[src/rtl/frame_update_scheduler_pkg.sv]
// Shared constants, FSM state type and clamp helper for the frame update scheduler.
// ACCEL_FILTER_EN (optional) enables accelerometer smoothing in frame_update_scheduler.
package frame_update_scheduler_pkg;

  localparam int H_RES       = 640;
  localparam int V_RES       = 480;
  localparam int PLAYER_HALF = 25;
  localparam int TARGET_HALF = 30;
  localparam int STEP        = 4;

  localparam int unsigned X_W     = 10;
  localparam int unsigned Y_W     = 9;
  localparam int unsigned SCORE_W = 8;

  localparam int X_LO     = PLAYER_HALF;
  localparam int X_HI     = H_RES - 1 - PLAYER_HALF;
  localparam int Y_LO     = PLAYER_HALF;
  localparam int Y_HI     = V_RES - 1 - PLAYER_HALF;
  localparam int HIT_DIST = PLAYER_HALF + TARGET_HALF;

  typedef enum logic [2:0] {
    StIdle,
    StSample,
    StMove,
    StClamp,
    StCollide,
    StCommit
  } fsm_state_t;

  function automatic logic signed [31:0] clamp_s32(input logic signed [31:0] v,
                                                   input logic signed [31:0] lo,
                                                   input logic signed [31:0] hi);
    if (v < lo) return lo;
    if (v > hi) return hi;
    return v;
  endfunction

endpackage

[src/rtl/frame_update_scheduler_if.sv]
// Game-side signal bundle of the frame update scheduler: inputs from the sources, outputs
// to the renderer. The slave modport is the scheduler's view.
interface frame_update_scheduler_if;

  logic                                         screen_end;
  logic                                         enable;
  logic                                         btn_u;
  logic                                         btn_l;
  logic                                         btn_r;
  logic                                         btn_d;
  logic [31:0]                                  accel_x;
  logic [31:0]                                  accel_y;
  logic [31:0]                                  target_x;
  logic [31:0]                                  target_y;
  logic [frame_update_scheduler_pkg::X_W-1:0]     player_x;
  logic [frame_update_scheduler_pkg::Y_W-1:0]     player_y;
  logic [frame_update_scheduler_pkg::X_W-1:0]     target_cx;
  logic [frame_update_scheduler_pkg::Y_W-1:0]     target_cy;
  logic                                         frame_valid;
  logic                                         hit;
  logic [frame_update_scheduler_pkg::SCORE_W-1:0] score;
  logic                                         busy;

  modport master (
    output screen_end, enable, btn_u, btn_l, btn_r, btn_d,
    output accel_x, accel_y, target_x, target_y,
    input  player_x, player_y, target_cx, target_cy, frame_valid, hit, score, busy
  );

  modport slave (
    input  screen_end, enable, btn_u, btn_l, btn_r, btn_d,
    input  accel_x, accel_y, target_x, target_y,
    output player_x, player_y, target_cx, target_cy, frame_valid, hit, score, busy
  );

endinterface

[src/rtl/frame_update_scheduler_coord_clamp.sv]
// Limits a signed 32-bit coordinate candidate to [Lo, Hi] and returns it as a W-bit value.
module coord_clamp
  import frame_update_scheduler_pkg::*;
#(
  parameter int          Lo = 0,
  parameter int          Hi = 0,
  parameter int unsigned W  = 10
) (
  input  logic signed [31:0] val_i,
  output logic [W-1:0]       val_o
);

  always_comb begin
    val_o = W'(clamp_s32(val_i, Lo, Hi));
  end

endmodule

[src/rtl/frame_update_scheduler.sv]
// Per-frame game sequencer: on each screen_end rise, moves/clamps the player, latches the
// target, scores overlaps. Optional macro ACCEL_FILTER_EN smooths accelerometer motion.
module frame_update_scheduler
  import frame_update_scheduler_pkg::*;
(
  input logic                      clk_25mHz,
  input logic                      reset_n,
  frame_update_scheduler_if.slave  bus
);

  fsm_state_t state_q, state_d;
  logic              se_q;
  logic [3:0]        btn_q;  // {d, r, l, u}
  logic signed [31:0] ax_q, ay_q;
  logic [X_W-1:0]    tx_q, cx_q, px_q, tcx_q, clamp_x;
  logic [Y_W-1:0]    ty_q, cy_q, py_q, tcy_q, clamp_y;
  logic signed [31:0] cand_x_q, cand_y_q, cand_x_d, cand_y_d;
  logic [SCORE_W-1:0] score_q;
  logic              prev_q, fv_q, hit_q;
  logic              start, overlap, new_hit;
  logic signed [11:0] bx, by;
  logic [X_W-1:0]    dx;
  logic [Y_W-1:0]    dy;
  logic              unused_tgt;

  assign unused_tgt = ^{bus.target_x[31:X_W], bus.target_y[31:Y_W]};
  assign start = bus.screen_end & ~se_q & bus.enable & (state_q == StIdle);

  always_comb begin
    state_d = state_q;
    unique case (state_q)
      StIdle:    if (start) state_d = StSample;
      StSample:  state_d = StMove;
      StMove:    state_d = StClamp;
      StClamp:   state_d = StCollide;
      StCollide: state_d = StCommit;
      StCommit:  state_d = StIdle;
      default:   state_d = StIdle;
    endcase
  end

  // 12-bit signed step so a move below zero stays negative and clamps to the lower bound.
  always_comb begin
    bx = signed'({2'b00, px_q});
    by = signed'({3'b000, py_q});
    if (btn_q[1] && !btn_q[2]) bx = bx - 12'(STEP);
    if (btn_q[2] && !btn_q[1]) bx = bx + 12'(STEP);
    if (btn_q[0] && !btn_q[3]) by = by - 12'(STEP);
    if (btn_q[3] && !btn_q[0]) by = by + 12'(STEP);
    if (|btn_q) begin
      cand_x_d = {{20{bx[11]}}, bx};
      cand_y_d = {{20{by[11]}}, by};
    end else begin
`ifdef ACCEL_FILTER_EN
      cand_x_d = (signed'({22'd0, px_q}) + clamp_s32(ax_q, X_LO, X_HI)) >>> 1;
      cand_y_d = (signed'({23'd0, py_q}) + clamp_s32(ay_q, Y_LO, Y_HI)) >>> 1;
`else
      cand_x_d = ax_q;
      cand_y_d = ay_q;
`endif
    end
  end

  coord_clamp #(.Lo(X_LO), .Hi(X_HI), .W(X_W)) u_clamp_x (.val_i(cand_x_q), .val_o(clamp_x));
  coord_clamp #(.Lo(Y_LO), .Hi(Y_HI), .W(Y_W)) u_clamp_y (.val_i(cand_y_q), .val_o(clamp_y));

  always_comb begin
    dx      = (cx_q >= tx_q) ? (cx_q - tx_q) : (tx_q - cx_q);
    dy      = (cy_q >= ty_q) ? (cy_q - ty_q) : (ty_q - cy_q);
    overlap = (dx < X_W'(HIT_DIST)) && (dy < Y_W'(HIT_DIST));
    new_hit = overlap & ~prev_q;
  end

  // Commit registers load on the COLLIDE->COMMIT edge so they are valid alongside frame_valid.
  always_ff @(posedge clk_25mHz or negedge reset_n) begin
    if (!reset_n) begin
      state_q  <= StIdle;
      se_q     <= 1'b0;
      btn_q    <= '0;
      ax_q     <= '0;
      ay_q     <= '0;
      tx_q     <= '0;
      ty_q     <= '0;
      cand_x_q <= '0;
      cand_y_q <= '0;
      cx_q     <= '0;
      cy_q     <= '0;
      px_q     <= X_W'(H_RES / 2);
      py_q     <= Y_W'(V_RES / 2);
      tcx_q    <= '0;
      tcy_q    <= '0;
      score_q  <= '0;
      prev_q   <= 1'b0;
      fv_q     <= 1'b0;
      hit_q    <= 1'b0;
    end else begin
      state_q <= state_d;
      se_q    <= bus.screen_end;
      fv_q    <= 1'b0;
      hit_q   <= 1'b0;
      if (state_q == StSample) begin
        btn_q <= {bus.btn_d, bus.btn_r, bus.btn_l, bus.btn_u};
        ax_q  <= bus.accel_x;
        ay_q  <= bus.accel_y;
        tx_q  <= bus.target_x[X_W-1:0];
        ty_q  <= bus.target_y[Y_W-1:0];
      end
      if (state_q == StMove) begin
        cand_x_q <= cand_x_d;
        cand_y_q <= cand_y_d;
      end
      if (state_q == StClamp) begin
        cx_q <= clamp_x;
        cy_q <= clamp_y;
      end
      if (state_q == StCollide) begin
        px_q   <= cx_q;
        py_q   <= cy_q;
        tcx_q  <= tx_q;
        tcy_q  <= ty_q;
        fv_q   <= 1'b1;
        hit_q  <= new_hit;
        prev_q <= overlap;
        if (new_hit && (score_q != '1)) score_q <= score_q + 1'b1;
      end
    end
  end

  assign bus.player_x    = px_q;
  assign bus.player_y    = py_q;
  assign bus.target_cx   = tcx_q;
  assign bus.target_cy   = tcy_q;
  assign bus.frame_valid = fv_q;
  assign bus.hit         = hit_q;
  assign bus.score       = score_q;
  assign bus.busy        = (state_q != StIdle);

endmodule

[src/flat_wrapper.sv]
// flat-port wrapper written by rule: the top's interface ports become plain ports
module frame_update_scheduler_flat import frame_update_scheduler_pkg::*;
  (clk_25mHz, reset_n, bus_screen_end, bus_enable, bus_btn_u, bus_btn_l, bus_btn_r, bus_btn_d, bus_accel_x, bus_accel_y, bus_target_x, bus_target_y, bus_player_x, bus_player_y, bus_target_cx, bus_target_cy, bus_frame_valid, bus_hit, bus_score, bus_busy);
  frame_update_scheduler_if bus_i ();
  input logic clk_25mHz;
  input logic reset_n;
  input wire logic [$bits(bus_i.screen_end)-1:0] bus_screen_end;
  input wire logic [$bits(bus_i.enable)-1:0] bus_enable;
  input wire logic [$bits(bus_i.btn_u)-1:0] bus_btn_u;
  input wire logic [$bits(bus_i.btn_l)-1:0] bus_btn_l;
  input wire logic [$bits(bus_i.btn_r)-1:0] bus_btn_r;
  input wire logic [$bits(bus_i.btn_d)-1:0] bus_btn_d;
  input wire logic [$bits(bus_i.accel_x)-1:0] bus_accel_x;
  input wire logic [$bits(bus_i.accel_y)-1:0] bus_accel_y;
  input wire logic [$bits(bus_i.target_x)-1:0] bus_target_x;
  input wire logic [$bits(bus_i.target_y)-1:0] bus_target_y;
  output wire logic [$bits(bus_i.player_x)-1:0] bus_player_x;
  output wire logic [$bits(bus_i.player_y)-1:0] bus_player_y;
  output wire logic [$bits(bus_i.target_cx)-1:0] bus_target_cx;
  output wire logic [$bits(bus_i.target_cy)-1:0] bus_target_cy;
  output wire logic [$bits(bus_i.frame_valid)-1:0] bus_frame_valid;
  output wire logic [$bits(bus_i.hit)-1:0] bus_hit;
  output wire logic [$bits(bus_i.score)-1:0] bus_score;
  output wire logic [$bits(bus_i.busy)-1:0] bus_busy;
  assign bus_i.screen_end = bus_screen_end;
  assign bus_i.enable = bus_enable;
  assign bus_i.btn_u = bus_btn_u;
  assign bus_i.btn_l = bus_btn_l;
  assign bus_i.btn_r = bus_btn_r;
  assign bus_i.btn_d = bus_btn_d;
  assign bus_i.accel_x = bus_accel_x;
  assign bus_i.accel_y = bus_accel_y;
  assign bus_i.target_x = bus_target_x;
  assign bus_i.target_y = bus_target_y;
  assign bus_player_x = bus_i.player_x;
  assign bus_player_y = bus_i.player_y;
  assign bus_target_cx = bus_i.target_cx;
  assign bus_target_cy = bus_i.target_cy;
  assign bus_frame_valid = bus_i.frame_valid;
  assign bus_hit = bus_i.hit;
  assign bus_score = bus_i.score;
  assign bus_busy = bus_i.busy;
  frame_update_scheduler u_core (.clk_25mHz(clk_25mHz), .reset_n(reset_n), .bus(bus_i));
endmodule
[config.mk]
export PLATFORM = ihp-sg13g2
export DESIGN_NAME = frame_update_scheduler_flat
export DESIGN_NICKNAME = d
export VERILOG_FILES = /design/src/rtl/frame_update_scheduler_pkg.sv /design/src/rtl/frame_update_scheduler_if.sv /design/src/rtl/frame_update_scheduler_coord_clamp.sv /design/src/rtl/frame_update_scheduler.sv /design/src/flat_wrapper.sv
export SDC_FILE = /design/constraint.sdc
export NUM_CORES = 1
export LEC_CHECK = 0
export ABC_AREA = 1
export BUFFER_PORTS_ARGS = -buffer_cell sg13g2_buf_2
export CAP_MARGIN = 30
export CORE_MARGIN = 20
export CORE_UTILIZATION = 45
export CTS_CLUSTER_DIAMETER = 30
export DETAILED_ROUTE_END_ITERATION = 10
export GPL_ROUTABILITY_DRIVEN = 0
export HOLD_SLACK_MARGIN = 0.03
export PLACE_DENSITY = 0.67
export SLEW_MARGIN = 20
export SYNTH_ARGS = -nofsm -noshare
export SYNTH_HDL_FRONTEND = slang
export SYNTH_HIERARCHICAL = 1
export SYNTH_SLANG_ARGS = --single-unit
[constraint.sdc]
create_clock -name clk_25mHz -period 2.4 [get_ports clk_25mHz]
set_clock_uncertainty 0.05 [all_clocks]
set_input_delay 0.36 -clock clk_25mHz [delete_from_list [all_inputs] [get_ports clk_25mHz]]
set_output_delay 0.36 -clock clk_25mHz [all_outputs]
set_load 0.005 [all_outputs]
[ihp-sg13g2_excerpts/config.mk]
# Excerpt of ihp-sg13g2/config.mk
# A value set with ?= is a default, which the design's own settings replace.
export DONT_USE_CELLS += \
sg13g2_lgcp_1 \
sg13g2_sighold \
sg13g2_slgcp_1 \
sg13g2_dfrbp_2
export MIN_ROUTING_LAYER    ?= Metal2
export MAX_ROUTING_LAYER    ?= Metal5
[ihp-sg13g2_excerpts/tech.lef]
# Excerpt of ihp-sg13g2/lef/sg13g2_tech.lef
LAYER Metal1
  TYPE ROUTING ;
  DIRECTION HORIZONTAL ;
  PITCH 0.42 ;
  WIDTH 0.16 ;
END Metal1
LAYER Metal2
  TYPE ROUTING ;
  DIRECTION VERTICAL ;
  PITCH 0.48 ;
  WIDTH 0.20 ;
END Metal2
LAYER Metal3
  TYPE ROUTING ;
  DIRECTION HORIZONTAL ;
  PITCH 0.42 ;
  WIDTH 0.20 ;
END Metal3
LAYER Metal4
  TYPE ROUTING ;
  DIRECTION VERTICAL ;
  PITCH 0.48 ;
  WIDTH 0.20 ;
END Metal4
LAYER Metal5
  TYPE ROUTING ;
  DIRECTION HORIZONTAL ;
  PITCH 0.42 ;
  WIDTH 0.20 ;
END Metal5
# Excerpt of ihp-sg13g2/lef/sg13g2_stdcell.lef
SITE CoreSite
  CLASS CORE ;
  SIZE 0.48 BY 3.78 ;
END CoreSite
[ihp-sg13g2_excerpts/setRC.tcl]
# Excerpt of ihp-sg13g2/setRC.tcl
# Resistance in kohm and capacitance in pF, per um of wire. Final timing uses extracted values instead.
set_layer_rc -layer Metal2 -resistance 2.53519E-03 -capacitance 1.69121E-04
set_layer_rc -layer Metal3 -resistance 1.54329E-03 -capacitance 1.82832E-04
set_layer_rc -layer Metal4 -resistance 6.31424E-04 -capacitance 1.66454E-04
set_layer_rc -layer Metal5 -resistance 6.84051E-04 -capacitance 8.57431E-05
set_wire_rc -signal -resistance 2.07259E-03 -capacitance 1.73072E-04
set_wire_rc -clock -resistance 2.48603E-03 -capacitance 1.44812E-04
[ihp-sg13g2_excerpts/cells.lib]
/* Parts of the Liberty data used for synthesis and timing (excerpt, values as in the source).
   Cells: for some kinds of gate, the type with the most instances after synthesis of the first run.
   It also covers part of the worst setup path after synthesis of the first run. Delay tables are
   given for some arcs of that path, cut to the rows and columns near its slews and loads. Of an
   arc's conditions, only those that set its delay on the path are kept. Further tables are
   examples, with their first few index points only. Everything else is left out. */
/* ihp-sg13g2/lib/sg13g2_stdcell_typ_1p20V_25C.lib */
library (sg13g2_stdcell_typ_1p20V_25C) {
  delay_model : table_lookup;
  capacitive_load_unit (1,pf);
  leakage_power_unit : "1pW";
  time_unit : "1ns";
  voltage_unit : "1V";
  input_threshold_pct_fall : 50;
  input_threshold_pct_rise : 50;
  nom_temperature : 25;
  nom_voltage : 1.2;
  output_threshold_pct_fall : 50;
  output_threshold_pct_rise : 50;
  slew_lower_threshold_pct_fall : 20;
  slew_lower_threshold_pct_rise : 20;
  slew_upper_threshold_pct_fall : 80;
  slew_upper_threshold_pct_rise : 80;
  operating_conditions (sg13g2_stdcell_typ_1p20V_25C) {
    process : 1;
    temperature : 25;
    voltage : 1.2;
  }
  power_lut_template (POWER_7x7ds1) {
    variable_1 : input_transition_time;
    variable_2 : total_output_net_capacitance;
  }
  lu_table_template (TIMING_DELAY_7x7ds1) {
    variable_1 : input_net_transition;
    variable_2 : total_output_net_capacitance;
  }
  power_lut_template (passive_POWER_7x1ds1) {
    variable_1 : input_transition_time;
  }
  cell (sg13g2_a21oi_1) {
    area : 9.072;
    cell_leakage_power : 114.477;
    pin (Y) {
      direction : "output";
      function : "!((A1*A2)+B1)";
    }
    pin (A1) {
      direction : "input";
      capacitance : 0.00301392;
    }
    pin (A2) {
      direction : "input";
      capacitance : 0.00304949;
    }
    pin (B1) {
      direction : "input";
      capacitance : 0.00287829;
    }
  }
  cell (sg13g2_buf_8) {
    area : 23.5872;
    pin (X) {
      direction : "output";
      function : "A";
      timing () {
        related_pin : "A";
        timing_sense : positive_unate;
        timing_type : combinational;
        cell_rise (TIMING_DELAY_7x7ds1) {
          index_1 ("0.0186, 0.0966, 0.174");
          index_2 ("0.001, 0.1872, 0.312");
          values ( \
            "0.0558704, 0.128711, 0.172578", \
            "0.0936785, 0.167695, 0.211413", \
            "0.118276, 0.194256, 0.23788" \
          );
        }
      }
    }
    pin (A) {
      direction : "input";
      capacitance : 0.00856578;
    }
  }
  cell (sg13g2_dfrbpq_1) {
    area : 48.9888;
    cell_leakage_power : 510.516;
    pin (Q) {
      direction : "output";
      function : "IQ";
      timing () {
        related_pin : "CLK";
        timing_sense : non_unate;
        timing_type : rising_edge;
        cell_rise (TIMING_DELAY_7x7ds1) {
          index_1 ("0.0186, 0.0966");
          index_2 ("0.001, 0.0234, 0.039");
          values ( \
            "0.156312, 0.221556, 0.264872", \
            "0.193883, 0.259702, 0.303134" \
          );
        }
      }
    }
    pin (CLK) {
      direction : "input";
      capacitance : 0.00276968;
      internal_power () {
        rise_power (passive_POWER_7x1ds1) {
          index_1 ("0.0186, 0.0966, 0.174");
          values ( \
            "0.0110468, 0.0106605, 0.0106869" \
          );
        }
      }
    }
    pin (D) {
      direction : "input";
      capacitance : 0.00141962;
    }
    pin (RESET_B) {
      direction : "input";
      capacitance : 0.00508666;
    }
    ff (IQ,IQN) {
      clear : "RESET_B'";
      clocked_on : "CLK";
      next_state : "D";
    }
  }
  cell (sg13g2_inv_1) {
    area : 5.4432;
    cell_leakage_power : 63.0032;
    pin (Y) {
      direction : "output";
      function : "!(A)";
    }
    pin (A) {
      direction : "input";
      capacitance : 0.00286745;
    }
  }
  cell (sg13g2_inv_4) {
    area : 10.8864;
    pin (Y) {
      direction : "output";
      function : "!(A)";
      timing () {
        related_pin : "A";
        timing_sense : negative_unate;
        timing_type : combinational;
        cell_fall (TIMING_DELAY_7x7ds1) {
          index_1 ("0.0186, 0.0966, 0.174");
          index_2 ("0.001, 0.0936, 0.156");
          values ( \
            "0.0162646, 0.0721143, 0.106943", \
            "0.0319803, 0.117677, 0.155566", \
            "0.0399339, 0.151627, 0.196367" \
          );
        }
      }
    }
    pin (A) {
      direction : "input";
      capacitance : 0.0112211;
    }
  }
  cell (sg13g2_nand2_1) {
    area : 7.2576;
    cell_leakage_power : 81.2456;
    pin (Y) {
      direction : "output";
      function : "!(A*B)";
      internal_power () {
        related_pin : "B";
        rise_power (POWER_7x7ds1) {
          index_1 ("0.0186, 0.0966, 0.174");
          index_2 ("0.001, 0.0234, 0.039");
          values ( \
            "0.00191815, 0.00206323, 0.00203896", \
            "0.00176814, 0.00192937, 0.00193448", \
            "0.00188254, 0.00186873, 0.00190522" \
          );
        }
      }
    }
    pin (A) {
      direction : "input";
      capacitance : 0.00288593;
    }
    pin (B) {
      direction : "input";
      capacitance : 0.00297812;
    }
  }
  cell (sg13g2_nand2_2) {
    area : 10.8864;
    pin (Y) {
      direction : "output";
      function : "!(A*B)";
      timing () {
        related_pin : "A";
        timing_sense : negative_unate;
        timing_type : combinational;
        cell_rise (TIMING_DELAY_7x7ds1) {
          index_1 ("0.0186, 0.0966, 0.174");
          index_2 ("0.001, 0.0468, 0.078");
          values ( \
            "0.0204448, 0.0866931, 0.130066", \
            "0.0389719, 0.129352, 0.17423", \
            "0.0479238, 0.162963, 0.213153" \
          );
        }
      }
    }
    pin (A) {
      direction : "input";
      capacitance : 0.00559162;
    }
    pin (B) {
      direction : "input";
      capacitance : 0.00571313;
    }
  }
  cell (sg13g2_nor2_1) {
    area : 7.2576;
    cell_leakage_power : 82.9235;
    pin (Y) {
      direction : "output";
      function : "!(A+B)";
    }
    pin (A) {
      direction : "input";
      capacitance : 0.00304068;
    }
    pin (B) {
      direction : "input";
      capacitance : 0.00291906;
    }
  }
  cell (sg13g2_nor3_2) {
    area : 16.3296;
    pin (Y) {
      direction : "output";
      function : "!(A+B+C)";
      timing () {
        related_pin : "B";
        timing_sense : negative_unate;
        timing_type : combinational;
        cell_rise (TIMING_DELAY_7x7ds1) {
          index_1 ("0.0186, 0.0966, 0.174");
          index_2 ("0.001, 0.0468, 0.078");
          values ( \
            "0.0646975, 0.269395, 0.406645", \
            "0.0892436, 0.298488, 0.43628", \
            "0.103805, 0.324675, 0.46273" \
          );
        }
      }
    }
    pin (A) {
      direction : "input";
      capacitance : 0.00575969;
    }
    pin (B) {
      direction : "input";
      capacitance : 0.0057518;
    }
    pin (C) {
      direction : "input";
      capacitance : 0.00557185;
    }
  }
  cell (sg13g2_xnor2_1) {
    area : 14.5152;
    pin (Y) {
      direction : "output";
      function : "!(A^B)";
      timing () {
        related_pin : "B";
        timing_sense : positive_unate;
        timing_type : combinational;
        when : "A";
        cell_fall (TIMING_DELAY_7x7ds1) {
          index_1 ("0.0186, 0.0966");
          index_2 ("0.001, 0.0234");
          values ( \
            "0.0719399, 0.16319", \
            "0.103958, 0.197621" \
          );
        }
      }
    }
    pin (A) {
      direction : "input";
      capacitance : 0.00562179;
    }
    pin (B) {
      direction : "input";
      capacitance : 0.00508831;
    }
  }
}
==> Use of the excerpt's cells after synthesis of the first run <==
{ "synth_cell_usage": {"columns": ["cell", "count", "total_area_um2"], "rows": [
  ["dfrbpq_1", 223, 10924.5],
  ["nand2_1", 188, 1364.4],
  ["inv_1", 159, 865.5],
  ["nor2_1", 132, 958.0],
  ["a21oi_1", 103, 934.4],
  ["nand2_2", 41, 446.3],
  ["xnor2_1", 21, 304.8],
  ["inv_4", 6, 65.3],
  ["buf_8", 3, 70.8],
  ["nor3_2", 1, 16.3],
  ["other types (22)", 441, 4775.1],
  ["total", 1318, 20725.5]
]} }

==> Worst setup path after synthesis of the first run, arc by arc <==
OpenSTA, ideal clock, no wires.
{ "synth_path_start": {"path_type": "register to register", "launch_clock_arrival_ns": 0.0000} }
{ "synth_path_arcs": {"columns": ["cell", "arc", "edge_in_out", "in_slew_ns", "fanout", "output_load_pF", "cell_delay_ns", "t_out_ns"], "rows": [
  ["dfrbpq_1", "CLK->Q", "rise->rise", 0.0000, 2, 0.0174, 0.1950, 0.1950],
  ["inv_4", "A->Y", "rise->fall", 0.0800, 3, 0.0118, 0.0379, 0.2328],
  ["nand2_2", "A->Y", "fall->rise", 0.0255, 4, 0.0150, 0.0429, 0.2758],
  ["nand2_2", "B->Y", "rise->fall", 0.0477, 3, 0.0145, 0.0733, 0.3490],
  ["nor2_2", "A->Y", "fall->rise", 0.0586, 2, 0.0088, 0.0759, 0.4250],
  ["nand2_2", "B->Y", "rise->fall", 0.0590, 1, 0.0055, 0.0563, 0.4813],
  ["nand2_2", "A->Y", "fall->rise", 0.0462, 2, 0.0089, 0.0398, 0.5212],
  ["nand2_1", "A->Y", "rise->fall", 0.0381, 1, 0.0055, 0.0557, 0.5768],
  ["nand2_2", "A->Y", "fall->rise", 0.0468, 2, 0.0088, 0.0399, 0.6167],
  ["nand2_2", "A->Y", "rise->fall", 0.0340, 1, 0.0055, 0.0422, 0.6589],
  ["nand2_2", "A->Y", "fall->rise", 0.0362, 1, 0.0057, 0.0320, 0.6909],
  ["nand2_2", "A->Y", "rise->fall", 0.0294, 7, 0.0227, 0.0798, 0.7706],
  ["nand2_2", "A->Y", "fall->rise", 0.0824, 1, 0.0087, 0.0501, 0.8207],
  ["buf_8", "A->X", "rise->rise", 0.0417, 10, 0.0350, 0.0804, 0.9011],
  ["nand2_1", "A->Y", "rise->fall", 0.0317, 1, 0.0028, 0.0420, 0.9431],
  ["nand2_1", "A->Y", "fall->rise", 0.0314, 1, 0.0030, 0.0322, 0.9753],
  ["nor2_1", "B->Y", "rise->fall", 0.0334, 2, 0.0101, 0.0490, 1.0243],
  ["xnor2_1", "B->Y", "fall->fall", 0.0489, 1, 0.0028, 0.0919, 1.1162],
  ["nor3_1", "C->Y", "fall->rise", 0.0410, 1, 0.0057, 0.1044, 1.2206],
  ["nand2_2", "A->Y", "rise->fall", 0.1126, 2, 0.0088, 0.0726, 1.2931],
  ["nor3_2", "B->Y", "fall->rise", 0.0543, 1, 0.0087, 0.1107, 1.4039],
  ["buf_8", "A->X", "rise->rise", 0.0934, 9, 0.0245, 0.1015, 1.5054],
  ["nand3_1", "A->Y", "rise->fall", 0.0291, 1, 0.0029, 0.0588, 1.5642],
  ["nand2_1", "B->Y", "fall->rise", 0.0533, 1, 0.0014, 0.0393, 1.6034]
]} }
{ "synth_capture": {"arrival_time_ns": 1.6034, "required_ns": 2.2322, "slack_ns": 0.6288} }

==> run summary, run 1 <==
Die ar.: 0.06483 sq mm
post-route ant nets: 0
Comb power frac: 27.2%
distinct cell type count after synthesis: 32
Port Buf Inserts: 139
flops & latches, synth: 223
latest clock arrival within the worst-skew pair: 390 ps
CP max stage delay: 210 ps
Slowest-stage cell, CP: dfrbpq_1
antenna violations before repair: 0
leading area contributor after synthesis: dfrbpq_1
FP Rows: 56
CTS clk-pin slew, worst paths: 20 ps
grt ovf: 0
Well-Tap Cells: 0
P_sw: 0.005801 W
Sink Count: 223
Setup crit end kind: register
CTS tree: built
CP Data Required Time: 2610 ps
CP bufs+invs: 3
Avg Cell Area, Syn: 15.73 sq um
Critical Path Source Type: register
Die X: 254.6 um
core area: 0.04532 sq mm
P_int: 0.01539 W
Clock Power Share: 33.6%
fmax: 0.4631 GHz
first-pass GRT wire length: 64,300 um
most frequent cell after synthesis: dfrbpq_1
cell-by-cell trace of the critical path: inv_2 > nand2_1 > nand2_2 > nor2_2 > nand3_1 > nand2_2 > nand2_2 > nand2_2 > nand2_2 > nand2_2 > buf_8 > nand2_2 > o21ai_1 > nand2_2 > xnor2_1 > nor3_1 > nand2_2 > nor3_2 > buf_2 > nand3_1 > nand2_1
# setup viols final: 0
VDD IR max: 0.01604 V
clk root buf: buf_8
Max Buffers Root-to-Sink: 3
pre-CTS WS: 186.0 ps
Design Area, Final: 0.02660 sq mm
PwrDens: 796.6 mW/mm^2
commonest cells in the synthesized netlist: 223 x dfrbpq_1, 188 x nand2_1, 159 x inv_1
sw frac: 27.38%
max-fanout violation count: 1
CTS buffer count: 80
most used cell, CP: nand2_2
num ports: 185
maximum number of pins on one net before global-route repair: 17
leak pwr: 1389 nW
max-cap violation count: 0
critical path class: register to register
nets: 1,735
Syn Inst Count: 1,318
placed cell area: 0.02238 sq mm
Crit path max-delay family: simple AND/OR/NAND/NOR gates
Synth top area share: 52.71%
GRT Util Overall: 8.321%
initial DRC count: 397
number of diodes: 0
part of the Yosys area used for sequential elements: 52.71%
top cells by area, synth: dfrbpq_1 53%, nand2_1 6.6%, mux2_1 5.8%, nor2_1 4.6%, a21oi_1 4.5%
RSZ-0062 raised after global routing: false
Synth Cell Area: 0.02073 sq mm
DPL Wire Length: 31,580 um
die height: 254.6 um
via count: 9,407
Metal2 Use GR: 20.45%
Hold Violations, Final: 0
Primary FF master, synth: dfrbpq_1
worst setup slack after layout: 240.9 ps
Post-Route WL: 40,460 um
Worst Path Max Fanout: 8
WL/cell: 24.72 um
Tcrit/Tclk final: 89.96%
H-tree depth: 4
setup TNS: 0 ps
WP data arrival: 2370 ps
reg-to-reg setup timing slack: 240 ps
failing checks: fanout limit
Metal3 Usage GRT: 13.51%
Worst Hold Class: input pin to register
status: complete, but fails checks
Syn Nets: 1,454
Detailed Routing Iterations Pass 1: 4
drt drc: 0
GR Metal4 Demand/Resource: 0.05354%
final slew viol count: 0
initial core utilization: 45.74%
area grow syn2layout: 28.33%
actual slew at the worst max-slew pin: 358.0 ps
layout cell share with drive strength beyond 1: 22.66%
min Tclk post-route: 2159 ps
Slew HR: 85.72%
number of global-route vias before repair: 9,773
YS warnings: 6
sequential share of power: 39.2%
busiest grt layer: Metal2
drt via density: 5.746
[per-layer routing]
metal | share of wire, % | vias to the layer above | wire (um)
Metal1 | - | 5063 | -
Metal2 | 53 | 4208 | 21450
Metal3 | 45 | 132 | 18240
Metal4 | 1.9 | 4 | 766
Metal5 | 0.012 | - | 5
[power groups by stage]
stage               clock network [W]  logic (W)  registers, W
floorplan                           0    0.00436       0.00806
global placement                    0    0.00559       0.00831
detailed placement                  0    0.00571       0.00835
CTS                           0.00716    0.00576       0.00833
global route                  0.00735    0.00649       0.00848
finish                        0.00712    0.00576       0.00831
[stage by stage]
stage	utilization [%]	power, W	hold slack [ps]	std cells
after global routing	58.70	0.02232	73.67	1637
after detailed placement	49.38	0.01406	230.2	1513
after CTS	58.64	0.02125	76.41	1634
after global placement	49.38	0.01391	226.5	1513
after floorplan	-	0.01242	217.7	1318
final	58.70	0.02119	111.7	1637
[sequential cells by signal, indices dropped and copies added, names as in the netlist]
signal	flops
u_core/ty_q	9
u_core/bus.score	8
u_core/cx_q	10
u_core/bus.target_cx	10
u_core/prev_q	1
u_core/bus.target_cy	9
u_core/bus.player_y	9
u_core/cand_y_q	32
u_core/state_q	3
u_core/bus.player_x	10
u_core/bus.frame_valid	1
u_core/ax_q	32
u_core/tx_q	10
u_core/se_q	1
u_core/cy_q	9
u_core/btn_q	4
u_core/bus.hit	1
u_core/ay_q	32
u_core/cand_x_q	32
[layout make-up]
class | instances | area [sq um]
Clock buffer | 94 | 4003
Sequential cell | 223 | 10920
Fill cell | 2384 | 18720
Multi-Input combinational cell | 856 | 8279
Clock inverter | 26 | 177.8
Inverter | 184 | 1069
Timing Repair Buffer | 254 | 2148
[placed cells by master (no fill, tap or decap), types with 58 or more instances in the layout]
master | Yosys | final
inv_1 | 159 | 167
nor2_1 | 132 | 132
o21ai_1 | 79 | 79
buf_1 | 51 | 106
dfrbpq_1 | 223 | 223
a22oi_1 | 58 | 58
buf_2 | 0 | 145
mux2_1 | 66 | 66
a21oi_1 | 103 | 103
buf_16 | 0 | 82
nand2_1 | 188 | 188
[cell families (layout without fill, tap and decap cells)]
group,after synthesis,count (layout),synth area share (%)
AND/OR/NAND/NOR,513,513,20.62
AO/OA/AOI/OAI,249,249,11.58
buffers and inverters,239,558,7.354
flip-flops,223,223,52.71
multiplexers,66,66,5.778
XOR/XNOR,28,28,1.961
[final timing paths]
check                           depth (start not counted)                    start                 endpoint
worst max-delay path                                   21           u_core/cy_q[4]      u_core/bus.score[2]
worst min-delay path                                    3          bus_target_y[8]           u_core/ty_q[8]
worst max register to register                         21           u_core/cy_q[4]      u_core/bus.score[2]
worst min register to register                          2  u_core/bus.target_cx[3]  u_core/bus.target_cx[3]
max in group asynchronous                               4                  reset_n           u_core/ax_q[6]
min in group asynchronous                               2                  reset_n           u_core/tx_q[1]
[worst reg2reg max path, stage by stage (launching register included)]
cell,delay (ps)
dfrbpq_1,210
inv_2,40
nand2_1,90
nand2_2,90
nor2_2,70
nand3_1,90
nand2_2,50
nand2_2,50
nand2_2,30
nand2_2,100
nand2_2,90
buf_8,110
nand2_2,40
o21ai_1,50
nand2_2,80
xnor2_1,130
nor3_1,180
nand2_2,90
nor3_2,100
buf_2,140
nand3_1,100
nand2_1,50
[what timing repair did]
item	in CTS	in global routing
endpoints found under the hold margin	1	0
resized for setup	0	2
endpoints found under the setup margin	0	8
hold buffers	1	0
setup buffers	0	3
(Power assumes the default switching activity.)
==> run 2: changes to the inputs <==
Settings changed: PLACE_DENSITY 0.67 to not set, PLACE_DENSITY_LB_ADDON set to 0.08, SLEW_MARGIN 20 to 40, SYNTH_HIERARCHICAL 1 to not set.
==> run 2 against run 1 <==
  * The run still ends with fanout limit unresolved
  * Routed wire length down 4.9%
  * Synthesized cell count is 5.8% lower
  * Sequential cell count stayed put
  * Worst hold slack got worse by 8.1 ps
  * Area after synthesis is 3.6% lower
  * Register-to-register slack worse by 30 ps
  * Critical path depth rose by 2
  * Global-route usage decreased by 0.18 points
  * Critical endpoint is now u_core.bus.score[7]
  * Sequential share of layout area grew 1.2 points
  * First-iteration DRC count decreased by 8.3%
  * Die area down 3.1%
==> run summary, run 2 <==
leading area contributor after synthesis: dfrbpq_1
P_sw: 0.005173 W
most frequent cell after synthesis: dfrbpq_1
Hold Violations, Final: 0
RSZ-0062 raised after global routing: false
Port Buf Inserts: 139
Well-Tap Cells: 0
setup TNS: 0 ps
failing checks: fanout limit
drt drc: 0
initial core utilization: 45.70%
Slowest-stage cell, CP: dfrbpq_1
Sink Count: 223
Worst Hold Class: input pin to register
hold depth: 3
Avg Cell Area, Syn: 16.08 sq um
cells on worst reg2reg path: 23
Clock Power Share: 34.8%
GRT Util Overall: 8.143%
CTS tree: built
CTS buffer count: 76
Worst Path Max Fanout: 8
via count: 8,809
Die ar.: 0.06285 sq mm
P_int: 0.01490 W
drt via density: 5.618
max-cap violation count: 0
num ports: 185
critical path class: register to register
Post-Route WL: 38,490 um
PwrDens: 777.0 mW/mm^2
layout cell share with drive strength beyond 1: 20.73%
top cells by area, synth: dfrbpq_1 55%, nand2_1 7.0%, mux2_1 5.9%, o21ai_1 4.5%, inv_1 4.2%
FP Rows: 55
WP data arrival: 2400 ps
commonest cells in the synthesized netlist: 223 x dfrbpq_1, 192 x nand2_1, 155 x inv_1
number of global-route vias before repair: 9,176
Synth top area share: 54.69%
Power Total: 0.02007 W
reg2reg end: u_core.bus.score[7]
first-pass GRT wire length: 59,640 um
most frequent cells in the layout: 223 x dfrbpq_1, 191 x nand2_1, 169 x inv_1
placed cell area: 0.02166 sq mm
Crit path depth: 23
CP Data Required Time: 2620 ps
Critical Path Source Type: register
fmax: 0.4574 GHz
maximum number of pins on one net before global-route repair: 17
CTS clk-pin slew, worst paths: 20 ps
Worst Hold Endpoint: u_core.ty_q[6]
Syn Inst Count: 1,242
hold_ws: 103.6 ps
VDD IR max: 0.01302 V
Detailed Routing Iterations Pass 1: 4
most common cell after layout, fill and taps aside: dfrbpq_1
status: complete, but fails checks
grt ovf: 0
Max Buffers Root-to-Sink: 3
area grow syn2layout: 29.31%
post-route ant nets: 0
number of diodes: 0
most used cell, CP: nand2_2
DPL Wire Length: 30,610 um
die height: 250.7 um
Primary FF master, synth: dfrbpq_1
Tcrit/Tclk final: 91.09%
WL/cell: 24.55 um
Crit path max-delay family: simple AND/OR/NAND/NOR gates
sw frac: 25.77%
YS warnings: 1
core area: 0.04371 sq mm
# setup viols final: 0
max-fanout violation count: 1
nets: 1,662
utilization after layout: 59.10%
Comb power frac: 24.5%
Slew HR: 86.46%
Die X: 250.7 um
Design Area, Final: 0.02583 sq mm
part of the Yosys area used for sequential elements: 54.69%
actual slew at the worst max-slew pin: 339.6 ps
sequential share of power: 40.8%
Setup crit end kind: register
distinct cell type count after synthesis: 29
CP max stage delay: 190 ps
cell-by-cell trace of the critical path: inv_2 > nand2_2 > nand2_2 > nor2_2 > nand3_1 > nand2_2 > nand2_2 > nand2_2 > nand2_2 > nand2_2 > buf_1 > nand2_1 > nand2_1 > xnor2_1 > nand2_1 > nor2_1 > nand3_1 > nor2_2 > buf_2 > buf_1 > and2_1 > nand2_1 > nand2b_1
H-tree depth: 4
Synth Cell Area: 0.01998 sq mm
flops & latches, synth: 223
leak pwr: 1321 nW
final slew viol count: 0
antenna violations before repair: 0
clk root buf: buf_8
latest clock arrival within the worst-skew pair: 380 ps
Syn Nets: 1,378
HP Start: bus_target_y[6]
fillcell total: 2,305
reg-to-reg setup timing slack: 210 ps
CP bufs+invs: 4
initial DRC count: 364
min Tclk post-route: 2186 ps
reg-to-reg startpoint: u_core.ty_q[4]
[run 2: kinds of logic after synthesis]
logic type / synth area share, %
AOI/OAI and AO/OA: 12.03
xor gates and xnor gates: 1.526
buffers and inverters: 7.285
DFF: 54.69
muxes: 5.904
and+or+nand+nor: 18.56
[run 2: area by class of cell]
| class | instances | area (sq um) | share of cell area (%) |
|---|---|---|---|
| Timing Repair Buffer | 259 | 2161 | 8.366 |
| Multi-Input combinational cell | 789 | 7604 | 29.44 |
| Clock buffer | 91 | 3932 | 15.22 |
| Sequential cell | 223 | 10920 | 42.29 |
| Clock inverter | 29 | 196.0 | 0.7586 |
| Inverter | 177 | 1014 | 3.926 |
[run 2: what timing repair did]
item                                    in CTS  in global routing
hold endpoints to repair                     1                  0
endpoints found under the setup margin       0                  4
setup buffers                                0                  2
gates resized for setup                      0                  3
hold buffers                                 1                  0
[run 2: per-stage QoR]
step | cells | setup slack (ps)
final | 1568 | 213.8
after global routing | 1568 | 5.027
after CTS | 1566 | 163.2
after detailed placement | 1445 | 167.1
after global placement | 1445 | 176.4
after floorplan | 1242 | 601.9
[run 2: worst max-delay path by stage]
stage                   start             endpoint  slack [ps]
6_report       u_core.ty_q[4]  u_core.bus.score[7]         210
4_1_cts        u_core.ty_q[1]  u_core.bus.score[7]         160
3_3_place_gp   u_core.ty_q[4]  u_core.bus.score[7]         180
3_5_place_dp   u_core.ty_q[4]  u_core.bus.score[7]         170
2_1_floorplan  u_core.cx_q[2]  u_core.bus.score[0]         600
5_1_grt        u_core.ty_q[4]  u_core.bus.score[7]           5
[run 2: tightest hold or removal path, stage by stage]
cell and delay [ps]:
buf_2 50, nor2_1 30, a21oi_1 30
[run 2: power groups by stage]
| stage | sequential (W) | clock, W | combinational [W] |
|---|---|---|---|
| 4_1_cts | 0.00822 | 0.00704 | 0.00493 |
| 3_5_place_dp | 0.00824 | 0 | 0.00489 |
| 5_1_grt | 0.00835 | 0.00723 | 0.00554 |
| 2_1_floorplan | 0.00800 | 0 | 0.00364 |
| 3_3_place_gp | 0.00823 | 0 | 0.00485 |
| 6_report | 0.00818 | 0.00698 | 0.00491 |
[run 2: per-layer routing]
metal | routed length [um] | share of wire (%) | global-route usage (%)
Metal5 | 0 | 0 | 0
Metal4 | 704 | 1.8 | 0.08372
Metal3 | 17050 | 44 | 13.15
Metal2 | 20740 | 54 | 20.05
==> run 3: changes to the inputs <==
Settings changed: CORE_UTILIZATION 45 to 35.
==> run 3 against run 2 <==
  * The run still ends with fanout limit unresolved
  * Cell area increased by 2.5%
  * Clock power up 14%
  * Sequential power about the same
  * Worst hold slack got worse by 8.4 ps
  * Fmax is 0.99% higher
  * Via count increased by 1.0%
  * Non-clock buffer count unchanged
  * Critical path depth stayed put
  * Power is 5.1% higher
  * Combinational power is essentially flat
  * Die area up 24%
  * Largest cell class unchanged
==> run summary, run 3 (same netlist as run 2, synthesis figures left out) <==
status: complete, but fails checks
failing checks: fanout limit
latest clock arrival within the worst-skew pair: 390 ps
drt drc: 0
clk root buf: buf_8
grt ovf: 0
final slew viol count: 0
first-pass GRT wire length: 64,290 um
hold depth: 3
DPL Wire Length: 32,690 um
Max Buffers Root-to-Sink: 3
CP max stage delay: 210 ps
max-fanout violation count: 1
RSZ-0062 raised after global routing: false
cell-by-cell trace of the critical path: inv_1 > nand2_2 > nand2_2 > nor2_2 > nand3_1 > nand2_2 > nand2_2 > nand2_2 > nand2_2 > nand2_2 > buf_2 > nand2_1 > o21ai_1 > nand3_1 > nand2_1 > nand2_1 > nor2_1 > nand2_1 > nor2_2 > buf_2 > and2_1 > nand2_1 > nand2b_1
CTS tree: built
Worst Path Max Fanout: 8
max-cap violation count: 0
sw frac: 25.63%
layout cell share with drive strength beyond 1: 21.61%
Slew HR: 83.88%
WL/cell: 26.26 um
maximum number of pins on one net before global-route repair: 17
Port Buf Inserts: 139
most common cell after layout, fill and taps aside: dfrbpq_1
PwrDens: 796.6 mW/mm^2
Comb power frac: 23.3%
WP data arrival: 2390 ps
Worst Hold Endpoint: u_core.ty_q[2]
fmax: 0.4619 GHz
reg2reg end: u_core.bus.score[7]
P_int: 0.01568 W
Die ar.: 0.07779 sq mm
Worst Hold Class: input pin to register
Power Total: 0.02109 W
die height: 278.9 um
most used cell, CP: nand2_2
setup TNS: 0 ps
FP Rows: 62
Detailed Routing Iterations Pass 1: 4
leak pwr: 2046 nW
Die X: 278.9 um
antenna violations before repair: 0
actual slew at the worst max-slew pin: 404.3 ps
Setup crit end kind: register
CP Data Required Time: 2630 ps
postcts setup bufs: 0
HP Start: bus_target_y[2]
P_sw: 0.005405 W
CTS clk-pin slew, worst paths: 20 ps
post-route ant nets: 0
fillcell total: 3,284
Slowest-stage cell, CP: dfrbpq_1
# setup viols final: 0
min Tclk post-route: 2165 ps
critical path class: register to register
H-tree depth: 4
VDD IR max: 0.01616 V
nets: 1,673
Post-Route WL: 41,670 um
FF/Latch Area: 0.01092 sq mm
area grow syn2layout: 32.52%
most frequent cells in the layout: 223 x dfrbpq_1, 192 x nand2_1, 173 x inv_1
Well-Tap Cells: 0
footprint of the multi-input gates: 0.007597 sq mm
initial core utilization: 35.73%
drt via density: 5.607
cells on worst reg2reg path: 23
Hold Violations, Final: 0
GRT Util Overall: 7.120%
initial DRC count: 272
sequential share of power: 38.9%
reg-to-reg startpoint: u_core.cy_q[4]
CTS buffer count: 87
num ports: 185
number of global-route vias before repair: 9,556
Design Area, Final: 0.02647 sq mm
core area: 0.05591 sq mm
Critical Path Source Type: register
placed cell area: 0.02171 sq mm
Sink Count: 223
via count: 8,899
number of diodes: 0
reg-to-reg setup timing slack: 240 ps
Tcrit/Tclk final: 90.20%
Clock Power Share: 37.8%
==> run 3: cell count changes in the layout (fill, tap and decap cells not counted), sizes merged <==
cell,previous run,this run
inv,206,213
buf,349,361
==> run 3: area by class of cell <==
type,count,share of cell area (%)
multi-input combinational,789,28.70
clock buffer,103,17.07
sequential,223,41.27
clock inverter,36,0.8635
timing repair buffer,259,8.272
inverter,177,3.831
==> run 3: power by group through the flow <==
stage / clock network (W) / logic (W) / registers (W)
floorplan: 0 / 0.00364 / 0.00800
global placement: 0 / 0.00495 / 0.00827
detailed placement: 0 / 0.00495 / 0.00827
CTS: 0.00803 / 0.00500 / 0.00825
global route: 0.00824 / 0.00562 / 0.00838
finish: 0.00797 / 0.00492 / 0.00820
==> run 3: worst max path at each step <==
stage / startpoint / end / slack (ps) / cells after the start
6_report: u_core.cy_q[4] / u_core.bus.score[7] / 240 / 23
3_3_place_gp: u_core.cy_q[4] / u_core.bus.score[7] / 140 / 23
5_1_grt: u_core.cy_q[4] / u_core.bus.score[3] / 4 / 23
2_1_floorplan: u_core.cx_q[2] / u_core.bus.score[0] / 600 / 25
4_1_cts: u_core.cy_q[5] / u_core.bus.score[7] / 150 / 22
3_5_place_dp: u_core.cy_q[5] / u_core.bus.score[7] / 170 / 22
==> run 3: repair_timing <==
item | CTS | global route
hold endpoints to repair | 1 | 0
hold buffers | 1 | 0
endpoints found under the setup margin | 0 | 8
resized for setup | 0 | 2
==> run 3: through the flow <==
stage | worst slack, ps | util [%] | hold slack [ps] | cells
floorplan | 601.9 | - | 217.4 | 1242
global placement | 144.2 | 38.82 | 227.0 | 1447
detailed placement | 170.6 | 38.82 | 230.2 | 1447
CTS | 147.3 | 47.35 | 52.06 | 1587
global route | 4.277 | 47.35 | 52.46 | 1587
finish | 235.3 | 47.35 | 95.13 | 1587
==> run 3: worst max-delay path, delay by kind of cell (launching register included) <==
family	cells	cell delay, ps
AO/OA/AOI/OAI	1	80
buffers and inverters	3	390
flip-flops	1	210
AND/OR/NAND/NOR	19	1310
==> run 3: routing by layer <==
layer / global-route usage [%] / share of wire [%] / vias to the layer above / wire length, um
Metal5: 0 / 0.046 / - / 19
Metal4: 0 / 1.5 / 4 / 618
Metal3: 11.70 / 45 / 73 / 18590
Metal2: 17.34 / 54 / 3881 / 22440
Metal1: - / - / 4941 / -
